**config.mk**
```make
export PLATFORM = ihp-sg13g2
export DESIGN_NAME = nbit_serial_comparator
export DESIGN_NICKNAME = d
export VERILOG_FILES = /design/src/rtl/nbit_serial_comparator.sv
export SDC_FILE = /design/constraint.sdc
export NUM_CORES = 1
export LEC_CHECK = 0
export BUFFER_PORTS_ARGS = -buffer_cell sg13g2_buf_1
export CELL_PAD_IN_SITES_DETAIL_PLACEMENT = 0
export CELL_PAD_IN_SITES_GLOBAL_PLACEMENT = 1
export CORE_MARGIN = 22
export CORE_UTILIZATION = 43
export DETAILED_ROUTE_END_ITERATION = 16
export PLACE_DENSITY = 0.89
export SLEW_MARGIN = 20
export SYNTH_ARGS = -nofsm -noshare
export SYNTH_HDL_FRONTEND = slang
export SYNTH_SLANG_ARGS = --single-unit
export TNS_END_PERCENT = 30
```
**constraint.sdc**
```tcl
create_clock -name clk -period 1.1 [get_ports clk]
set_input_delay 0.22 -clock clk [delete_from_list [all_inputs] [get_ports clk]]
set_output_delay 0.22 -clock clk [all_outputs]
set_load 0.02 [all_outputs]
```
**src/rtl/nbit_serial_comparator.sv**
```systemverilog
// Serial magnitude comparator: compares two WIDTH-bit operands MSB-first,
// DIGIT bits per clock, stopping at the first differing digit. Optional
// two's-complement mode. Results are registered gt/eq/lt with a done pulse.
`timescale 1ns/1ps
module nbit_serial_comparator #(
  parameter int WIDTH = 8,
  parameter int DIGIT = 2
) (
  input  logic             clk,
  input  logic             rst_n,
  input  logic             start,
  input  logic             signed_mode,
  input  logic [WIDTH-1:0] a,
  input  logic [WIDTH-1:0] b,
  output logic             busy,
  output logic             done,
  output logic             gt,
  output logic             eq,
  output logic             lt
);

  localparam int NDIG = WIDTH / DIGIT;
  localparam int CW   = (NDIG > 1) ? $clog2(NDIG) : 1;
  localparam logic [WIDTH-1:0] MSB_BIT = {1'b1, {(WIDTH-1){1'b0}}} >> 0;

  typedef enum logic [1:0] {
    IDLE,
    COMPARE,
    DONE
  } state_t;

  state_t           state;
  logic [WIDTH-1:0] sa;
  logic [WIDTH-1:0] sb;
  logic [CW-1:0]    cnt;
  logic [WIDTH-1:0] msb_mask;
  logic [DIGIT-1:0] da;
  logic [DIGIT-1:0] db;

  // Flipping both sign bits maps two's-complement order onto unsigned order.
  assign msb_mask = signed_mode ? MSB_BIT : '0;
  assign da       = sa[WIDTH-1 -: DIGIT];
  assign db       = sb[WIDTH-1 -: DIGIT];

  // Control FSM with registered handshake and result flags.
  always_ff @(posedge clk or negedge rst_n) begin
    if (!rst_n) begin
      state <= IDLE;
      sa    <= '0;
      sb    <= '0;
      cnt   <= '0;
      busy  <= 1'b0;
      done  <= 1'b0;
      gt    <= 1'b0;
      eq    <= 1'b0;
      lt    <= 1'b0;
    end else begin
      case (state)
        IDLE: begin
          done <= 1'b0;
          if (start) begin
            sa    <= a ^ msb_mask;
            sb    <= b ^ msb_mask;
            cnt   <= CW'(NDIG - 1);
            busy  <= 1'b1;
            state <= COMPARE;
          end
        end
        COMPARE: begin
          if (da != db) begin
            gt    <= (da > db);
            lt    <= (da < db);
            eq    <= 1'b0;
            busy  <= 1'b0;
            done  <= 1'b1;
            state <= DONE;
          end else if (cnt == '0) begin
            gt    <= 1'b0;
            lt    <= 1'b0;
            eq    <= 1'b1;
            busy  <= 1'b0;
            done  <= 1'b1;
            state <= DONE;
          end else begin
            sa  <= sa << DIGIT;
            sb  <= sb << DIGIT;
            cnt <= cnt - CW'(1);
          end
        end
        DONE: begin
          done  <= 1'b0;
          state <= IDLE;
        end
        default: begin
          busy  <= 1'b0;
          done  <= 1'b0;
          state <= IDLE;
        end
      endcase
    end
  end

endmodule

```
==> results of run 1 <==
-- timing repair --
item	4_1_cts	5_1_grt
gates resized for setup	0	7
setup buffers	0	2
setup endpoints to repair	0	17
-- cell usage in the layout (no fill, tap or decap), types with 3 or more instances in the layout --
cell type / netlist / layout
nand2b_1: 4 / 4
inv_1: 17 / 20
nor2_1: 14 / 13
a21oi_1: 5 / 5
buf_1: 2 / 38
dfrbpq_1: 25 / 23
o21ai_1: 7 / 7
nand2_1: 8 / 8
a221oi_1: 12 / 12
buf_2: 3 / 9
nor3_1: 4 / 4
nor2b_1: 3 / 3
-- area by class of cell --
cell class,count,area (um^2)
flip-flops and latches,25,1230
clock buffers,5,45.4
repair buffers,42,312
fillers,285,2300
clock inverters,3,16.3
inverters,17,92.5
multi-input cells,69,713
-- worst max-delay path: stages, from the launching register on --
cell	delay [ps]
dfrbpq_2	220
xor2_1	130
nor4_2	180
nor2_1	90
buf_1	120
a221oi_1	140
-- synth_stat cells --
cell type / instances / area share
a21oi_1: 5 / 0.022
a221oi_1: 12 / 0.084
and2_1: 2 / 0.0088
buf_1: 2 / 0.0070
buf_2: 3 / 0.013
dfrbpq_1: 25 / 0.59
inv_1: 17 / 0.045
mux2_1: 2 / 0.018
nand2_1: 8 / 0.028
nand2b_1: 4 / 0.018
nand3b_1: 1 / 0.0061
nor2_1: 14 / 0.049
nor2b_1: 3 / 0.013
nor3_1: 4 / 0.018
nor4_1: 1 / 0.0053
nor4_2: 1 / 0.011
o21ai_1: 7 / 0.031
or2_1: 1 / 0.0044
xnor2_1: 2 / 0.014
xor2_1: 2 / 0.014
-- kinds of logic (layout without fill, tap and decap cells) --
logic type      count (synthesis)  after routing  share of synthesized area
simple gates                   39             39                      0.161
flops                          25             25                      0.592
compound gates                 24             24                      0.137
buf+inv                        22             67                     0.0649
xor+xnor                        4              4                     0.0281
mux                             2              2                     0.0175
-- where the power goes --
part | switching [W] | internal, W
Combinational | 0.000532 | 0.000430
Clock | 0.000202 | 0.0000997
Sequential | 0.000127 | 0.00177
-- per-stage QoR --
stage / util / hold WS [ps] / instance area, um^2
global placement: 0.493 / 271 / 2320
CTS: 0.506 / 150 / 2380
detailed placement: 0.493 / 273 / 2320
floorplan: - / 272 / 2070
global route: 0.512 / 146 / 2410
finish: 0.512 / 151 / 2410
-- sequential cells by signal, summed over array words and instances, names as in the netlist --
name	count
busy	1
sa	8
done	1
lt	1
cnt	2
state	2
sb	8
gt	1
eq	1
-- layer usage --
| layer | GRT usage | vias up |
|---|---|---|
| Metal5 | 0 | - |
| Metal4 | 0 | 0 |
| Metal3 | 0.0707 | 6 |
| Metal2 | 0.106 | 386 |
| Metal1 | - | 499 |
-- how the worst max path moves through the flow --
stage | start | to | depth (start not counted)
finish | sb[7] | sa[5] | 5
global route | sb[7] | sa[2] | 5
CTS | sa[7] | sb[3] | 5
detailed placement | sa[7] | sb[3] | 5
global placement | sa[7] | sb[7] | 5
floorplan | start | sa[2] | 6
==> flow_summary.toml, run 1 <==
[setup_path]
critPathRequiredTime_ps = 1180
r2r-end = "sa[5]"
start_kind = "flop"
r2r_start = "sb[7]"
rrSetupSlack_ps = 80
critical_path_peak_fanout = 4
crit_type = "flop to flop"
reg2reg_depth = 5
crit_arrival_ps = 1100
critPathCaptureType = "flop"

[hold_path]
min_path_type = "input pin to flop"
min-delay-start = "b[1]"
hold_end = "sb[1]"
hold_depth = 3

[global_routing]
grt_max_degree = 9
grt_pass1_vias = 997
grt_pass1_wl_um = 5850
grt_antenna_before_repair = 0
overflow = 0
grt_usage = 0.0430

[drt]
dr_total_vias = 891
drt_pass1_iterations = 4
dr.first_iter.drc_count = 62
vias_per_cell = 5.53
routed-wl-metal3_um = 1700
drt-metal2-wl_um = 1890
detail-route-antenna-nets = 0
wirelength_um = 3620
wl_per_cell_um = 22.5
top_layer_used = "Metal4"
metal4_length_um = 34
remaining_drc_errors = 0

[synth]
ys_types = 20
synth_nets = 136
netlist_area_um2 = 2070
syn_inst = 116
yosysSeqAreaShare = 0.592
yosysWarnings = 1
syn_area_per_cell_um2 = 17.8
synth-seq-cells = 25

[die]
initial_core_util = 0.440
die_h_um = 113
io_pins = 25
die_area_um2 = 12800
die_width_um = 113
nWellTaps = 0
core_region_area_um2 = 4700
fp-row-count = 18

[outcome]
outcome = "finished, final reports clean"

[sta]
max-slew-margin-rel = 0.908
worst_pin_slew_ps = 231
drv_fanout = 0
slew_viol_final = 0
tns_ps = 0
finalCritPeriodShare = 0.930
fin_skew_ps = 12.0
fmaxAchievable_mhz = 977
hold_viol = 0
finalSetupViolCount = 0
period_needed_ps = 1020
worst_slack_ps = 76.7

[placement]
dp_cells = 151
port_buffers = 24
place_ws_ps = 45.2
dp_hpwl_um = 2850
place_congestion = 0.527

[clock_tree]
clock-sinks = 25
h-tree-depth = 2
clk_latency_ps = 220
cts-root-buf = "buf_2"
cts_buffers = 5
tritoncts = "built"
cts_hold_buffers = 0
cts.reportedPaths.clkPinSlew_ps = 80
clock_path_buffers = 2

[finish]
area_growth_pct = 16.4
n_antenna_cell = 0
drive_gt1_frac = 0.0807
nets = 180
final_cells = 161

[job]
cap_violations = 0

[power_and_ir_drop]
p_total_w = 0.00316
power_leakage_nw = 151
irDropWorstVdd_mv = 11.2
power_density_nw_per_um2 = 1310
No activity file was read; power rests on OpenSTA's default activity.
==> run 2, diff against run 1 <==
--- a/config.mk
+++ b/config.mk
@@ -12,6 +12,7 @@
 export CORE_UTILIZATION = 43
 export DETAILED_ROUTE_END_ITERATION = 16
 export PLACE_DENSITY = 0.89
+export SETUP_SLACK_MARGIN = 0.15
 export SLEW_MARGIN = 20
 export SYNTH_ARGS = -nofsm -noshare
 export SYNTH_HDL_FRONTEND = slang
==> flow_summary.toml, run 2 (synthesized netlist as in run 1, its figures left out) <==
[die]
die_h_um = 113
nWellTaps = 0
core_region_area_um2 = 4700
die_width_um = 113
initial_core_util = 0.440
io_pins = 25
die_area_um2 = 12800
fp-row-count = 18

[clock_tree]
cts_buffers = 5
cts-root-buf = "buf_2"
tritoncts = "built"
clock_path_buffers = 2
clk_latency_ps = 210
clock-sinks = 25
h-tree-depth = 2
cts_hold_buffers = 0
cts.reportedPaths.clkPinSlew_ps = 70

[sta]
slew_viol_final = 0
period_needed_ps = 1050
tns_ps = 0
worst_hold_slack_ps = 158
hold_viol = 0
rsz0062_at_grt = "yes"
fin_skew_ps = 5.88
worst_pin_slew_ps = 216
finalSetupViolCount = 0
worst_slack_ps = 47.4
max-slew-margin-rel = 0.914
drv_fanout = 0
finalCritPeriodShare = 0.957
fmaxAchievable_mhz = 950

[finish]
area_growth_pct = 25.4
mostFrequentLayoutCells = "buf_1, inv_1, dfrbpq_1, nor2_1, a221oi_1"
final_common_cell = "buf_1"
n_antenna_cell = 0
drive_gt1_frac = 0.169
reg_top3 = "sa x8, sb x8"
fill_cells = 274
fin_area_um2 = 2590
nets = 191

[setup_path]
crit_arrival_ps = 1130
critPathRequiredTime_ps = 1180
crit_cells = 6
r2r_start = "sa[6]"
path_common_cell = "buf_2"
reg2reg_depth = 6
start_kind = "flop"
r2r-end = "sa[6]"
crit_type = "flop to flop"
critPathMaxStageDelay_ps = 200
cp_num_buf_inv = 3
cpMaxStageDelayCell = "dfrbpq_2"
rrSetupSlack_ps = 50
path_cells = "xor2_1, nor4_2, buf_2, buf_2, buf_8, a221oi_1"
crit_family = "buffers and inverters"
critical_path_peak_fanout = 6
critPathCaptureType = "flop"

[global_routing]
grt_pass1_vias = 1017
overflow = 0
grt_pass1_wl_um = 6390
grt_antenna_before_repair = 0
grt_max_degree = 9
grt_usage = 0.0460

[placement]
placedInstanceArea_um2 = 2340
port_buffers = 24
dp_hpwl_um = 2970
place_congestion = 0.527
place_ws_ps = 59.1

[drt]
drt_pass1_iterations = 4
dr.first_iter.drc_count = 43
wirelength_um = 4050
dr_total_vias = 973
wl_per_cell_um = 23.5
detail-route-antenna-nets = 0
remaining_drc_errors = 0
metal4_length_um = 9
routed-wl-metal3_um = 1780
drt-metal2-wl_um = 2250
vias_per_cell = 5.66

[power_and_ir_drop]
irDropWorstVdd_mv = 7.33
power_density_nw_per_um2 = 1320
power_leakage_nw = 143

[hold_path]
min_path_type = "input pin to flop"
hold_depth = 3
min-delay-start = "a[1]"
hold_end = "sa[1]"

[job]
cap_violations = 0

[outcome]
outcome = "finished, final reports clean"
==> run 2: final cells by class <==
cell class | instances | area (um^2) | share of cell area
flip-flops and latches | 25 | 1240 | 0.477
multi-input cells | 69 | 735 | 0.283
repair buffers | 53 | 468 | 0.180
inverters | 17 | 92.5 | 0.0357
clock buffers | 5 | 45.4 | 0.0175
clock inverters | 3 | 16.3 | 0.00629
==> run 2: metrics by stage <==
step	cells	util	power [W]
final	172	0.552	0.00341
after global routing	172	0.552	0.00358
after CTS	168	0.534	0.00329
after detailed placement	150	0.497	0.00287
after global placement	150	0.497	0.00281
after floorplan	116	-	0.00256
==> run 2: metal layers <==
layer	GRT usage	share of wire	up-vias
Metal4	0	0.0022	0
Metal5	0	0	-
Metal3	0.0721	0.44	6
Metal2	0.118	0.56	441
Metal1	-	-	526
==> run 2: how the worst max path moves through the flow <==
stage | slack (ps) | from | to
floorplan | 160 | start | sa[2]
global placement | 120 | sa[7] | sa[5]
detailed placement | 60 | sa[7] | sa[2]
CTS | 120 | sb[6] | sa[7]
global route | 0.1 | sa[6] | sb[7]
finish | 50 | sa[6] | sa[6]
==> run 2: worst register-to-register path: cells and delay by family (launching register included) <==
family	cells	stage delay, ps
AO/OA/AOI/OAI	1	70
XOR/XNOR	1	130
buffers and inverters	3	330
flip-flops	1	200
AND/OR/NAND/NOR	1	200
==> run 2: what timing repair did <==
action | CTS | global route
endpoints found under the setup margin | 18 | 19
endpoints found under the hold margin | 0 | 0
pin swaps | 4 | 6
gates resized for setup | 12 | 9
setup buffers | 10 | 4
gates cloned | 0 | 0
==> run 2: power breakdown <==
part	switching [W]	internal (W)
registers	0.000115	0.00178
logic	0.000631	0.000592
clock network	0.000191	0.0000996
==> run 3, diff against run 2 <==
--- a/config.mk
+++ b/config.mk
@@ -9,9 +9,10 @@
 export CELL_PAD_IN_SITES_DETAIL_PLACEMENT = 0
 export CELL_PAD_IN_SITES_GLOBAL_PLACEMENT = 1
 export CORE_MARGIN = 22
-export CORE_UTILIZATION = 43
+export CORE_UTILIZATION = 39
 export DETAILED_ROUTE_END_ITERATION = 16
-export PLACE_DENSITY = 0.89
+export GPL_TIMING_DRIVEN = 0
+export PLACE_DENSITY = 0.85
 export SETUP_SLACK_MARGIN = 0.15
 export SLEW_MARGIN = 20
 export SYNTH_ARGS = -nofsm -noshare
==> constraint.sdc (replaced) <==
create_clock -name clk -period 0.85 [get_ports clk]
set_input_delay 0.17 -clock clk [delete_from_list [all_inputs] [get_ports clk]]
set_output_delay 0.17 -clock clk [all_outputs]
set_load 0.02 [all_outputs]
==> flow_summary.toml, run 3 (synthesized netlist as in run 1, its figures left out) <==
[drt]
drt_pass1_iterations = 4
routed-wl-metal3_um = 1650
remaining_drc_errors = 0
wirelength_um = 3820
dr.first_iter.drc_count = 51
metal4_length_um = 93
drt-metal2-wl_um = 2070
dr_total_vias = 930
vias_per_cell = 5.54
detail-route-antenna-nets = 0
wl_per_cell_um = 22.7

[power_and_ir_drop]
irDropWorstVdd_mv = 5.64
power.switching_w = 0.00119
power_leakage_nw = 175
pwr-share-clk = 0.108
p_total_w = 0.00449
power_density_nw_per_um2 = 1720
p_int_w = 0.00330
combPwrFrac = 0.341
p_seq_frac = 0.551
swShare = 0.265

[setup_path]
crit_type = "flop to flop"
critPathRequiredTime_ps = 900
start_kind = "flop"
crit_arrival_ps = 1110
critical_path_peak_fanout = 8
critPathCaptureType = "flop"

[clock_tree]
cts_buffers = 5
clock-sinks = 25
tritoncts = "built"
clk_latency_ps = 190
cts.reportedPaths.clkPinSlew_ps = 50
h-tree-depth = 2
clock_path_buffers = 2
cts-root-buf = "buf_4"

[finish]
reg_top3 = "sa x8, sb x8"
fill_cells = 307
final_util = 0.501
drive_gt1_frac = 0.190
final_common_cell = "buf_1"
final_cells = 168
area_growth_pct = 26.0
mostFrequentLayoutCells = "buf_1, inv_1, dfrbpq_1, nor2_1, a221oi_1"
nets = 187
n_antenna_cell = 0
fin_area_um2 = 2610

[sta]
period_needed_ps = 1070
rsz0062_at_grt = "yes"
worst_pin_slew_ps = 231
fmaxAchievable_mhz = 937
slew_viol_final = 0
finalSetupViolCount = 21
drv_fanout = 0
hold_viol = 0
worst_slack_ps = -217
max-slew-margin-rel = 0.908
fin_skew_ps = 3.80
finalCritPeriodShare = 1.26

[global_routing]
grt_pass1_wl_um = 6030
grt_max_degree = 9
grt_usage = 0.0403
overflow = 0
grt_antenna_before_repair = 0
grt_pass1_vias = 985

[job]
cap_violations = 0

[placement]
place_congestion = 0.502
dp_hpwl_um = 2930
dp_cells = 150
placedInstanceArea_um2 = 2320
place_ws_ps = -350
port_buffers = 24

[die]
initial_core_util = 0.397
io_pins = 25
core_region_area_um2 = 5210
die_width_um = 117
die_area_um2 = 13600
fp-row-count = 19
die_h_um = 117
nWellTaps = 0

[outcome]
outcome = "finished with violations"
violations = "setup timing"

[hold_path]
min_path_type = "input pin to flop"
-- run 3: changes by cell type in the layout (fill, tap and decap cells not counted), sizes merged --
| cell | change |
|---|---|
| buf | -4 |
-- run 3: final timing paths --
path | slack (ps) | to | depth (start not counted) | startpoint
setup / recovery | -220 | sb[4] | 6 | sb[7]
hold / removal | 130 | sa[1] | 3 | a[1]
setup reg to reg | -220 | sb[4] | 6 | sb[7]
hold reg to reg | 300 | eq | 2 | eq
max in group asynchronous | 310 | done | 3 | rst_n
min in group asynchronous | 390 | sa[4] | 3 | rst_n
-- run 3: layer usage --
layer / track usage / part of all wire / up-vias
Metal5: 0 / 0 / -
Metal4: 0 / 0.024 / 0
Metal3: 0.0636 / 0.43 / 15
Metal2: 0.103 / 0.54 / 393
Metal1: - / - / 522
-- run 3: final cells by class --
class	instances	area (um^2)	area share
Sequential cell	25	1240	0.474
Buffer	5	58.1	0.0223
Multi-Input combinational cell	69	749	0.288
Timing Repair Buffer	44	381	0.146
Clock buffer	5	72.6	0.0279
Inverter	17	92.5	0.0355
Clock inverter	3	16.3	0.00627
-- run 3: worst max-delay path: stages, from the launching register on --
cell	delay [ps]
dfrbpq_2	200
xor2_1	130
nor4_2	200
nor2_1	70
buf_2	100
buf_8	90
a221oi_1	130
-- run 3: what timing repair did --
| item | in CTS | in global routing |
|---|---|---|
| gates resized for setup | 19 | 10 |
| setup endpoints to repair | 26 | 30 |
| gates cloned | 0 | 0 |
| pin swaps | 6 | 7 |
| hold buffers | 0 | 0 |
| setup buffers | 8 | 2 |
-- run 3: power groups by stage --
stage | clock [W] | combinational, W | sequential [W]
5_1_grt | 0.000541 | 0.00168 | 0.00252
3_3_place_gp | 0 | 0.00110 | 0.00247
4_1_cts | 0.000501 | 0.00145 | 0.00248
2_1_floorplan | 0 | 0.000821 | 0.00250
6_report | 0.000483 | 0.00153 | 0.00248
3_5_place_dp | 0 | 0.00120 | 0.00249
-- run 3: per-stage QoR --
stage / hold slack [ps] / TNS, ps
floorplan: 266 / -838
global placement: 269 / -6770
detailed placement: 274 / -5440
CTS: 122 / -3340
global route: 130 / -4770
finish: 130 / -3320
